## src/rtl/reduction_pkg.sv

```systemverilog
// rtl/reduction_pkg.sv - shared types, constants and round-robin picker for reduction_scheduler
// Contents:
//   state_t    - scheduler FSM states (IDLE/RUN/DONE)
//   BEAT_W     - width of the per-packet beat counter
//   SAT_LIMIT  - value at which the beat counter stops counting
//   rr_pick()  - first set request bit strictly after 'last', wrapping at n
package reduction_pkg;

    typedef enum logic [1:0] {
        IDLE = 2'd0,
        RUN  = 2'd1,
        DONE = 2'd2
    } state_t;

    localparam int BEAT_W = 8;
    localparam logic [BEAT_W-1:0] SAT_LIMIT = 8'd255;

    // Requests are zero-padded to 8 bits so one function serves every N_REQ.
    // Candidates are scanned from farthest to nearest so the nearest set bit
    // after 'last' is the one left in 'pick'.
    function automatic logic [2:0] rr_pick(input logic [7:0] valid,
                                           input int         n,
                                           input logic [2:0] last);
        logic [2:0] pick;
        int         idx;
        pick = last;
        for (int k = 8; k >= 1; k--) begin
            if (k <= n) begin
                idx = (int'(last) + k) % n;
                if (valid[3'(idx)]) begin
                    pick = 3'(idx);
                end
            end
        end
        return pick;
    endfunction

endpackage

```

## src/rtl/reduction_unit.sv

```systemverilog
// rtl/reduction_unit.sv - combinational AND/OR/XOR reduction of one data word
// Ports:
//   data     in  [W-1:0]  word to reduce
//   and_bit  out          &data
//   or_bit   out          |data
//   xor_bit  out          ^data
module reduction_unit #(
    parameter int W = 4
) (
    input  logic [W-1:0] data,
    output logic         and_bit,
    output logic         or_bit,
    output logic         xor_bit
);

    assign and_bit = &data;
    assign or_bit  = |data;
    assign xor_bit = ^data;

endmodule

```

## src/rtl/reduction_scheduler.sv

```systemverilog
// rtl/reduction_scheduler.sv - round-robin owner of a shared bitwise-reduction datapath
// Ports:
//   clk, rst               clock, synchronous active-high reset
//   in_valid/in_last       per-requester beat valid and end-of-packet
//   in_data                requester i's word at in_data[i*W +: W]
//   in_ready               per-requester accept, registered-only decode
//   grant                  one-hot current owner
//   res_valid/res_ready    result handshake
//   res_id                 owner index of the result
//   res_and/or/xor         packet reductions
//   res_beats              accepted beat count, saturating
module reduction_scheduler
    import reduction_pkg::*;
#(
    parameter int N_REQ = 4,
    parameter int W     = 4,
    localparam int ID_W = $clog2(N_REQ)
) (
    input  logic               clk,
    input  logic               rst,
    input  logic [N_REQ-1:0]   in_valid,
    input  logic [N_REQ*W-1:0] in_data,
    input  logic [N_REQ-1:0]   in_last,
    output logic [N_REQ-1:0]   in_ready,
    output logic [N_REQ-1:0]   grant,
    output logic               res_valid,
    input  logic               res_ready,
    output logic [ID_W-1:0]    res_id,
    output logic               res_and,
    output logic               res_or,
    output logic               res_xor,
    output logic [BEAT_W-1:0]  res_beats
);

    state_t state, state_next;

    logic [ID_W-1:0]   owner;
    logic [ID_W-1:0]   last;
    logic [ID_W-1:0]   pick_id;
    logic [W-1:0]      owner_data;
    logic              owner_valid;
    logic              owner_last;
    logic              accept;
    logic              red_and, red_or, red_xor;
    logic              and_acc, or_acc, xor_acc;
    logic [BEAT_W-1:0] beats;
    logic [BEAT_W-1:0] beats_next;

    assign pick_id = ID_W'(rr_pick(8'(in_valid), N_REQ, 3'(last)));

    // The owner index is kept alongside the one-hot grant so the data mux
    // does not need a one-hot-to-binary encoder.
    assign owner_data  = in_data[int'(owner)*W +: W];
    assign owner_valid = in_valid[owner];
    assign owner_last  = in_last[owner];
    assign accept      = (state == RUN) && owner_valid;
    assign beats_next  = (beats == SAT_LIMIT) ? beats : beats + 1'b1;

    reduction_unit #(.W(W)) u_reduce (
        .data    (owner_data),
        .and_bit (red_and),
        .or_bit  (red_or),
        .xor_bit (red_xor)
    );

    always_ff @(posedge clk) begin
        if (rst) begin
            state <= IDLE;
        end else begin
            state <= state_next;
        end
    end

    always_comb begin
        state_next = state;
        case (state)
            IDLE:    if (|in_valid)             state_next = RUN;
            RUN:     if (accept && owner_last)  state_next = DONE;
            DONE:    if (res_ready)             state_next = IDLE;
            default:                            state_next = IDLE;
        endcase
    end

    always_comb begin
        in_ready  = '0;
        res_valid = 1'b0;
        case (state)
            RUN:     in_ready  = grant;
            DONE:    res_valid = 1'b1;
            default: ;
        endcase
    end

    always_ff @(posedge clk) begin
        if (rst) begin
            grant     <= '0;
            owner     <= '0;
            last      <= ID_W'(N_REQ - 1);
            and_acc   <= 1'b1;
            or_acc    <= 1'b0;
            xor_acc   <= 1'b0;
            beats     <= '0;
            res_id    <= '0;
            res_and   <= 1'b0;
            res_or    <= 1'b0;
            res_xor   <= 1'b0;
            res_beats <= '0;
        end else begin
            case (state)
                IDLE: begin
                    if (|in_valid) begin
                        grant   <= N_REQ'(1) << pick_id;
                        owner   <= pick_id;
                        last    <= pick_id;
                        and_acc <= 1'b1;
                        or_acc  <= 1'b0;
                        xor_acc <= 1'b0;
                        beats   <= '0;
                    end
                end
                RUN: begin
                    if (accept) begin
                        and_acc <= and_acc & red_and;
                        or_acc  <= or_acc | red_or;
                        xor_acc <= xor_acc ^ red_xor;
                        beats   <= beats_next;
                        if (owner_last) begin
                            res_id    <= owner;
                            res_and   <= and_acc & red_and;
                            res_or    <= or_acc | red_or;
                            res_xor   <= xor_acc ^ red_xor;
                            res_beats <= beats_next;
                        end
                    end
                end
                DONE: begin
                    if (res_ready) begin
                        grant <= '0;
                    end
                end
                default: ;
            endcase
        end
    end

endmodule

```

## config.mk

```make
export PLATFORM = ihp-sg13g2
export DESIGN_NAME = reduction_scheduler
export DESIGN_NICKNAME = d
export VERILOG_FILES = /design/src/rtl/reduction_pkg.sv /design/src/rtl/reduction_unit.sv /design/src/rtl/reduction_scheduler.sv
export SDC_FILE = /design/constraint.sdc
export NUM_CORES = 1
export LEC_CHECK = 0
export BUFFER_PORTS_ARGS = -buffer_cell sg13g2_buf_2
export CAP_MARGIN = 20
export CORE_MARGIN = 20
export CORE_UTILIZATION = 41
export CTS_BUF_LIST = sg13g2_buf_8
export CTS_CLUSTER_DIAMETER = 150
export CTS_CLUSTER_SIZE = 5
export DETAILED_ROUTE_END_ITERATION = 12
export GPL_TIMING_DRIVEN = 1
export PLACE_DENSITY = 0.62
export SLEW_MARGIN = 20
export SYNTH_ARGS = -nofsm -noshare
export SYNTH_HDL_FRONTEND = slang
export SYNTH_SLANG_ARGS = --single-unit
```

## constraint.sdc

```tcl
create_clock -name clk -period 1.7 [get_ports clk]
set_input_delay 0.085 -clock clk [delete_from_list [all_inputs] [get_ports clk]]
set_output_delay 0.085 -clock clk [all_outputs]
set_load 0.01 [all_outputs]
```

==> results.toml, run 1 <==
[outcome]
status = "finished clean"

[cells_and_area]
fin_util = 0.548
drive_above_1_share = 0.193
diodes = 0
area_growth_pct = 25.0
nets = 339

[floorplan]
start_util = 0.438
dieArea_um2 = 17600
fp.dieH_um = 133
taps = 0
die_x_um = 133
pin_count = 49
row_count = 23
core_area_um2 = 8010

[synth]
avgSynthCellArea_um2 = 16.2
ys_seq_elements = 34
synthXorXnorAreaFrac = 0.0207
synthSimpleGateAreaFrac = 0.216
yosys.area.top_type = "dfrbpq_1"
synthTopCellsByCount = "a21oi_1 (38), dfrbpq_1 (34), nor2_1 (26), nand2_1 (23), o21ai_1 (20)"
syn_area_um2 = 3510
synth.most_common_cell = "a21oi_1"
synth_comb_area_leader = "simple AND/OR/NAND/NOR gates"
yosysSeqAreaShare = 0.474
synth_compound_area_frac = 0.165
synth.distinct_cells = 29
ys_top_cells_by_area = "dfrbpq_1 (47%), a21oi_1 (9.8%), mux4_1 (6.5%)"
synth_mux_area_frac = 0.0703
synth_ff_type = "dfrbpq_1"
yosys_warnings = 1
syn_inst = 217
synth_top_area_frac = 0.474

[sta]
drv_fanout = 0
holdWs_ps = 50.8
period_share = 0.818
worst_pin_slew_ps = 410
tns_ps = 0
max-slew-margin-rel = 0.836
max_freq_mhz = 719
setup_violations = 0
finalCriticalPeriod_ps = 1390
rsz0062_at_grt = "false"
slew_violations = 0
hold_viol_final = 0
finClkSkew_ps = 3.00

[cts]
clk_latency_ps = 170
cts_hold_repair.buffers = 0
htree_levels = 3
cts_setup_buffers = 0
cts_tree = "built"
cts_buffer_depth = 2
numClockSinks = 34
numCtsBuffers = 9
cts-root-buf = "buf_8"
clkTransAtPathRegs_ps = 30
post_cts_resized = 0

[power]
p_leak_nw = 244
power_frac_comb = 0.155
ir_drop_uv = 3680
swShare = 0.206
powerDensity_nw_per_um2 = 493
power_frac_clock = 0.292
pwr-share-seq = 0.553
p_int_mw = 1.72
p_switching_mw = 0.445

[setup_path]
crit_fanout = 8
r2r_end = "res_beats[4]$_SDFFE_PP0P_"
rrSetupSlack_ps = 310
end_kind = "flip-flop"
cp_data_arrival_time_ps = 1440
path_class = "flip-flop to flip-flop"
required_ps = 1740
worst_r2r_path_depth = 6
crit_start = "owner[0]$_SDFFE_PP0P_"
start_kind = "flip-flop"
regToRegStartpoint = "owner[0]$_SDFFE_PP0P_"

[run]
maxCapViolations = 0

[detailed_routing]
ant_nets = 0
drt-metal2-wl_um = 3510
vias = 1713
viasPerCell = 5.42
post-route-drc-count = 0
top_layer = "Metal4"
first_pass_iters = 4
drt_iter0_drc = 74
wl_metal3_um = 3390
drt_wl_total_um = 6930
metal4_length_um = 31
wl_per_cell_um = 21.9

[hold_path]
holdPathStages = 2
hold_end = "beats[7]$_SDFFE_PP0P_"
hp-start = "rst"
hold_class = "input port to flip-flop"

[global_route]
grt_max_degree = 9
grt-ovfl-total = 0
grt_use_total = 0.0578
grt_pass1_wl_um = 11100
antenna_found_initial = 0
grt_pass1_vias = 1804

[placed_design]
hpwl_um = 5520
gp_congestion = 0.551
portBuffers = 48
## sequential cells by signal, indices dropped and copies added, names as in the netlist
register,flops
res_beats,8
res_xor,1
xor_acc,1
res_and,1
grant,4
beats,8
res_id,2
state,2
or_acc,1
owner,2
last,2
and_acc,1
res_or,1
## cell usage in the layout, fill, tap and decap left out, types with 5 or more instances in the layout
cell      instances
nand3_1           7
a22oi_1           5
tiehi            34
a21oi_1          38
buf_1            16
nor2b_1           5
buf_8             9
o21ai_1          20
buf_2            48
nand2_1          23
mux4_1            6
inv_1            10
dfrbpq_1         34
nor2_1           26
and2_1            7
xnor2_1           5
## critical path, stage by stage (launching register included)
cell and delay, ps:
dfrbpq_1 350, mux4_1 240, and2_1 170, and2_1 150, buf_1 190, o21ai_1 90, a21oi_1 70
## cells by family (layout without fill, tap and decap cells)
| kind of cell | after synthesis | count (layout) |
|---|---|---|
| xor+xnor | 5 | 5 |
| mux | 7 | 7 |
| compound gates | 63 | 63 |
| other cells | 1 | 34 |
| flops | 34 | 34 |
| simple gates | 90 | 90 |
| buf+inv | 17 | 83 |
## how the worst max path moves through the flow
stage                                           end  slack (ps)  cells after the start
final                     res_beats[4]$_SDFFE_PP0P_         310                      6
after global placement    res_beats[0]$_SDFFE_PP0P_         360                      7
after CTS                 res_beats[0]$_SDFFE_PP0P_         320                      7
after detailed placement  res_beats[0]$_SDFFE_PP0P_         320                      7
after global routing      res_beats[3]$_SDFFE_PP0P_         190                      6
after floorplan               beats[4]$_SDFFE_PP0P_         600                      8
## power by group through the flow
stage                     Clock [mW]  Combinational (mW)  Sequential, mW
after global routing           0.685               0.371            1.20
after floorplan                    0               0.259            1.19
after global placement             0               0.338            1.21
final                          0.632               0.335            1.20
after CTS                      0.648               0.337            1.20
after detailed placement           0               0.336            1.21
## stage by stage
stage / power, mW / cells / instance area, um^2 / worst slack (ps)
global placement: 1.54 / 301 / 4150 / 362
global route: 2.26 / 316 / 4390 / 194
floorplan: 1.45 / 250 / 3750 / 602
finish: 2.16 / 316 / 4390 / 310
CTS: 2.18 / 316 / 4390 / 315
detailed placement: 1.54 / 301 / 4150 / 324
## routing by layer
metal | up-vias | GRT usage
Metal1 | 955 | -
Metal3 | 4 | 0.103
Metal4 | 0 | 0
Metal2 | 754 | 0.131
Metal5 | - | 0
## final cells by class
type | instances | area, um^2
multi-input combinational | 165 | 1660
timing repair buffer | 64 | 552
fill | 480 | 3620
sequential | 34 | 1670
tie | 34 | 247
inverter | 4 | 21.8
clock inverter | 6 | 32.7
clock buffer | 9 | 212
(Power assumes the default switching activity.)
==> run 2, diff against run 1 <==
Clock period 1.7 ns to 1.4 ns, I/O delays scaled along.
==> run 2 against run 1 <==
Compared with the run above:
- critical path type unchanged
- largest power group unchanged
- final area increased by 0.79%
- via count decreased by 0.58%
- total power increased by 21%
- clock power increased by 19%
==> results.toml, run 2 (synthesis gave the netlist of run 1 again) <==
[setup_path]
slowest_stage = "mux4_1"
rrSetupSlack_ps = 150
crit_start = "owner[0]$_SDFFE_PP0P_"
cp_slowest_stage_delay_ps = 280
worst_r2r_path_depth = 7
required_ps = 1440
critPathBufInv = 1
end_kind = "flip-flop"
crit_family = "XOR/XNOR gates"
cp_data_arrival_time_ps = 1290
r2r_end = "res_xor$_SDFFE_PP0P_"
cpMostUsedCell = "xnor2_1"
start_kind = "flip-flop"
crit_end = "res_xor$_SDFFE_PP0P_"
crit_fanout = 4
path_class = "flip-flop to flip-flop"
regToRegStartpoint = "owner[0]$_SDFFE_PP0P_"
path_cells = "buf_2 > mux4_1 > xnor2_1 > xnor2_1 > xnor2_1 > nand2_1 > a21oi_1"
cp.depth = 7

[cts]
cts-root-buf = "buf_8"
numCtsBuffers = 9
post_cts_resized = 0
htree_levels = 3
cts_hold_repair.buffers = 0
clk_latency_ps = 170
numClockSinks = 34
cts_tree = "built"
cts_buffer_depth = 2
cts_setup_buffers = 0
clkTransAtPathRegs_ps = 30

[placed_design]
portBuffers = 48
gp_congestion = 0.566
dpl.cell_count = 304
place_area_um2 = 4180
hpwl_um = 5390

[sta]
period_share = 0.894
slew_violations = 0
worst_pin_slew_ps = 389
max-slew-margin-rel = 0.845
rsz0062_at_grt = "false"
setup_violations = 0
max_freq_mhz = 799
drv_fanout = 0
finClkSkew_ps = 1.66
finalCriticalPeriod_ps = 1250
tns_ps = 0
hold_viol_final = 0
holdWs_ps = 113

[floorplan]
start_util = 0.438
core_area_um2 = 8010
dieArea_um2 = 17600
die_x_um = 133
pin_count = 49
taps = 0
row_count = 23
fp.dieH_um = 133

[global_route]
grt-ovfl-total = 0
grt_pass1_wl_um = 10900
grt_pass1_vias = 1827
grt_max_degree = 9
grt_use_total = 0.0564
antenna_found_initial = 0

[cells_and_area]
fin_cells = 319
fin_util = 0.552
nets = 342
regArea_um2 = 1670
multiInputGateArea_um2 = 1660
stdcell_area_um2 = 4430
diodes = 0
fill_cells = 474
final_cell_mix = "buf_2 (50), a21oi_1 (38), tiehi (34)"
drive_above_1_share = 0.204
reg_top3 = "beats (8), res_beats (8), grant (4)"
area_growth_pct = 26.0
layout_commonest_cell = "buf_2"

[detailed_routing]
top_layer = "Metal4"
vias = 1703
ant_nets = 0
wl_metal3_um = 3270
wl_per_cell_um = 21.0
first_pass_iters = 4
drt_wl_total_um = 6700
drt_iter0_drc = 51
metal4_length_um = 28
viasPerCell = 5.34
post-route-drc-count = 0
drt-metal2-wl_um = 3400

[run]
maxCapViolations = 0

[power]
ir_drop_uv = 4530
p_leak_nw = 242
powerDensity_nw_per_um2 = 592

[hold_path]
hp-start = "res_ready"
hold_class = "input port to flip-flop"

[outcome]
status = "finished clean"
run 2: cell count changes in the layout (fill, tap and decap cells not counted), sizes merged:
cell / previous run / this run
buf: 73 / 76
run 2: area by class of cell:
cell class              instances  share of cell area
inverters                       4             0.00492
flip-flops and latches         34               0.377
multi-input cells             165               0.375
clock buffers                   9              0.0480
tie cells                      34              0.0558
clock inverters                 6             0.00738
repair buffers                 67               0.132
run 2: per-stage QoR:
stage | setup WS [ps] | total power [mW]
floorplan | 302 | 1.76
global placement | 131 | 1.87
detailed placement | 108 | 1.88
CTS | 97.3 | 2.64
global route | 31.5 | 2.74
finish | 148 | 2.62
run 2: tightest hold or removal path: stages:
cell and delay (ps):
buf_2 60, nand2b_1 60, a21oi_1 50
run 2: worst min-delay path by stage:
stage                                endpoint  slack [ps]  depth (start not counted)
finish                  state[1]$_SDFFE_PP0P_         110                          3
global route            state[1]$_SDFFE_PP0P_         130                          3
CTS                     state[1]$_SDFFE_PP0P_         110                          3
detailed placement  res_beats[6]$_SDFFE_PP0P_         290                          2
global placement    res_beats[6]$_SDFFE_PP0P_         280                          2
floorplan               state[1]$_SDFFE_PP0P_         210                          2
run 2: power by group:
part / switching (mW) / internal [mW]
clock: 0.269 / 0.483
sequential: 0.0382 / 1.41
combinational: 0.220 / 0.198
total: 0.527 / 2.09
run 2: layer usage:
layer   up-vias  global-route usage
Metal1      961                   -
Metal3        8              0.0952
Metal4        0                   0
Metal2      734               0.135
Metal5        -                   0
==> run 3, diff against run 2 <==
--- a/config.mk
+++ b/config.mk
@@ -10,5 +10,4 @@
 export CORE_MARGIN = 20
 export CORE_UTILIZATION = 41
-export CTS_BUF_LIST = sg13g2_buf_8
 export CTS_CLUSTER_DIAMETER = 150
 export CTS_CLUSTER_SIZE = 5
@@ -19,3 +18,4 @@
 export SYNTH_ARGS = -nofsm -noshare
 export SYNTH_HDL_FRONTEND = slang
+export SYNTH_HIERARCHICAL = 1
 export SYNTH_SLANG_ARGS = --single-unit
==> constraint.sdc (replaced) <==
create_clock -name clk -period 1.4 [get_ports clk]
set_input_delay 0.07 -clock clk [delete_from_list [all_inputs] [get_ports clk]]
set_output_delay 0.07 -clock clk [all_outputs]
set_load 0.005 [all_outputs]
==> run 3 against run 2 <==
Compared with the run above:
- count of clock-buffer cells in the layout unchanged
- sequential power about the same
- first-iteration DRC count decreased by 14%
- final cell count decreased by 2.8%
- synthesized cell count decreased by 3.2%
- flip-flop and latch count unchanged
- largest power group unchanged
- worst setup slack got worse by 11 ps
- highest routed layer unchanged
==> results.toml, run 3 <==
[outcome]
status = "finished clean"

[setup_path]
path_cells = "buf_8 > mux4_1 > xor2_1 > xnor2_1 > xor2_1 > nor2_1 > nor3_1"
worst_r2r_path_depth = 7
crit_end = "res_xor$_SDFFE_PP0P_"
regToRegStartpoint = "owner[0]$_SDFFE_PP0P_"
critPathBufInv = 1
slowest_stage = "dfrbpq_2"
crit_fanout = 5
cpMostUsedCell = "xor2_1"
r2r_end = "res_xor$_SDFFE_PP0P_"
rrSetupSlack_ps = 140
crit_start = "owner[0]$_SDFFE_PP0P_"
end_kind = "flip-flop"
required_ps = 1500
path_class = "flip-flop to flip-flop"
start_kind = "flip-flop"
crit_family = "XOR/XNOR gates"
cp_slowest_stage_delay_ps = 250
cp.depth = 7
cp_data_arrival_time_ps = 1360

[power]
swShare = 0.211
power_frac_comb = 0.173
powerDensity_nw_per_um2 = 533
ir_drop_uv = 3370
p_switching_mw = 0.489
p_int_mw = 1.83
power_frac_clock = 0.213
p_leak_nw = 249
pwr-share-seq = 0.614

[floorplan]
die_x_um = 133
start_util = 0.441
row_count = 23
taps = 0
fp.dieH_um = 133
core_area_um2 = 8050
pin_count = 49
dieArea_um2 = 17700

[cells_and_area]
diodes = 0
layout_commonest_cell = "buf_2"
stdcell_area_um2 = 4360
area_growth_pct = 22.6
fill_cells = 464
nets = 333
drive_above_1_share = 0.210
fin_cells = 310
final_cell_mix = "buf_2 (48), tiehi (34), dfrbpq_1 (33)"
reg_top3 = "beats (8), res_beats (8), grant (4)"

[synth]
ys_top_cells_by_area = "dfrbpq_1 (47%), a21oi_1 (6.6%), mux4_1 (6.4%)"
synth_top_area_frac = 0.469
avgSynthCellArea_um2 = 16.9
synth_ff_type = "dfrbpq_1"
synthTopCellsByCount = "dfrbpq_1 (34), nand2_1 (27), a21oi_1 (26), nor2_1 (18), o21ai_1 (15)"
synth.distinct_cells = 36
synth_mux_area_frac = 0.0746
yosys.area.top_type = "dfrbpq_1"
yosys_warnings = 4
yosysSeqAreaShare = 0.469
synthXorXnorAreaFrac = 0.0245
synth_compound_area_frac = 0.133
synth.most_common_cell = "dfrbpq_1"
synthSimpleGateAreaFrac = 0.248
syn_area_um2 = 3550
syn_inst = 210
synth_comb_area_leader = "simple AND/OR/NAND/NOR gates"
ys_seq_elements = 34

[global_route]
grt_pass1_vias = 1741
antenna_found_initial = 0
grt_use_total = 0.0564
grt-ovfl-total = 0
grt_pass1_wl_um = 10800
grt_max_degree = 9

[detailed_routing]
drt_iter0_drc = 44
post-route-drc-count = 0
wl_per_cell_um = 22.5
ant_nets = 0
metal4_length_um = 102
drt-metal2-wl_um = 3830
first_pass_iters = 5
wl_metal3_um = 3030
drt_wl_total_um = 6970
top_layer = "Metal4"
vias = 1690
viasPerCell = 5.45

[placed_design]
portBuffers = 48
gp_congestion = 0.536
place_area_um2 = 4190
place_ws_ps = 74.8
dpl.cell_count = 295
hpwl_um = 5510

[sta]
finClkSkew_ps = 5.81
worst_pin_slew_ps = 246
rsz0062_at_grt = "false"
max_freq_mhz = 792
finalCriticalPeriod_ps = 1260
setup_violations = 0
drv_fanout = 0
max-slew-margin-rel = 0.902
tns_ps = 0
fin_ws_ps = 138
slew_violations = 0
hold_viol_final = 0
period_share = 0.902

[cts]
cts_setup_buffers = 0
cts-root-buf = "buf_4"
cts_buffer_depth = 2
cts_tree = "built"
clk_latency_ps = 230
numCtsBuffers = 9
htree_levels = 3
clkTransAtPathRegs_ps = 40
numClockSinks = 34

[run]
maxCapViolations = 0

[hold_path]
hold_class = "input port to flip-flop"
run 3: cell types whose count changed in the layout (fill, tap and decap cells not counted), sizes merged, moves of 4 or more:
cell   change
a21oi     -11
nor2       -8
o21ai      -5
a21o       +5
nor3       +7
nand2      +4
run 3: power groups by stage:
stage | Combinational (mW) | Sequential, mW | Clock [mW]
floorplan | 0.311 | 1.43 | 0
global placement | 0.400 | 1.44 | 0
detailed placement | 0.404 | 1.44 | 0
CTS | 0.405 | 1.43 | 0.513
global route | 0.446 | 1.43 | 0.556
finish | 0.402 | 1.43 | 0.495
run 3: area by class of cell:
type,instances,area (um^2),share of cell area
clock buffer,9,131,0.0300
clock inverter,6,32.7,0.00750
inverter,1,5.44,0.00125
multi-input combinational,162,1710,0.392
sequential,34,1670,0.383
tie,34,247,0.0566
timing repair buffer,64,568,0.130
run 3: metal layers:
layer | vias to the layer above | track usage
Metal4 | 0 | 0
Metal1 | 934 | -
Metal2 | 734 | 0.143
Metal5 | - | 0
Metal3 | 22 | 0.0894
run 3: worst min path at each step:
stage,startpoint,end,slack [ps],depth (start not counted)
finish,rst,grant[0]$_SDFFE_PP0P_,10,2
global route,rst,owner[1]$_SDFFE_PP0P_,1,2
CTS,rst,grant[3]$_SDFFE_PP0P_,2,2
detailed placement,rst,grant[1]$_SDFFE_PP0P_,250,2
global placement,rst,owner[1]$_SDFFE_PP0P_,250,2
floorplan,res_ready,state[1]$_SDFFE_PP0P_,210,2
run 3: kinds of logic (layout without fill, tap and decap cells):
| logic type | count (synthesis) | in the layout |
|---|---|---|
| muxes | 8 | 8 |
| DFF | 34 | 34 |
| and+or+nand+nor | 99 | 99 |
| other | 1 | 34 |
| xor gates and xnor gates | 6 | 6 |
| AOI/OAI and AO/OA | 49 | 49 |
| buffers and inverters | 13 | 80 |
run 3: what timing repair did:
| item | in CTS | in global routing |
|---|---|---|
| hold endpoints to repair | 0 | 0 |
| endpoints found under the setup margin | 0 | 5 |
| hold buffers | 0 | 0 |
| resized for setup | 0 | 1 |
run 3: per-stage QoR:
stage | total power, mW | hold slack (ps) | utilization
after floorplan | 1.74 | 210 | -
after global placement | 1.84 | 246 | 0.520
after detailed placement | 1.84 | 253 | 0.520
after CTS | 2.34 | 2.47 | 0.541
after global routing | 2.43 | 1.48 | 0.541
final | 2.32 | 12.7 | 0.541
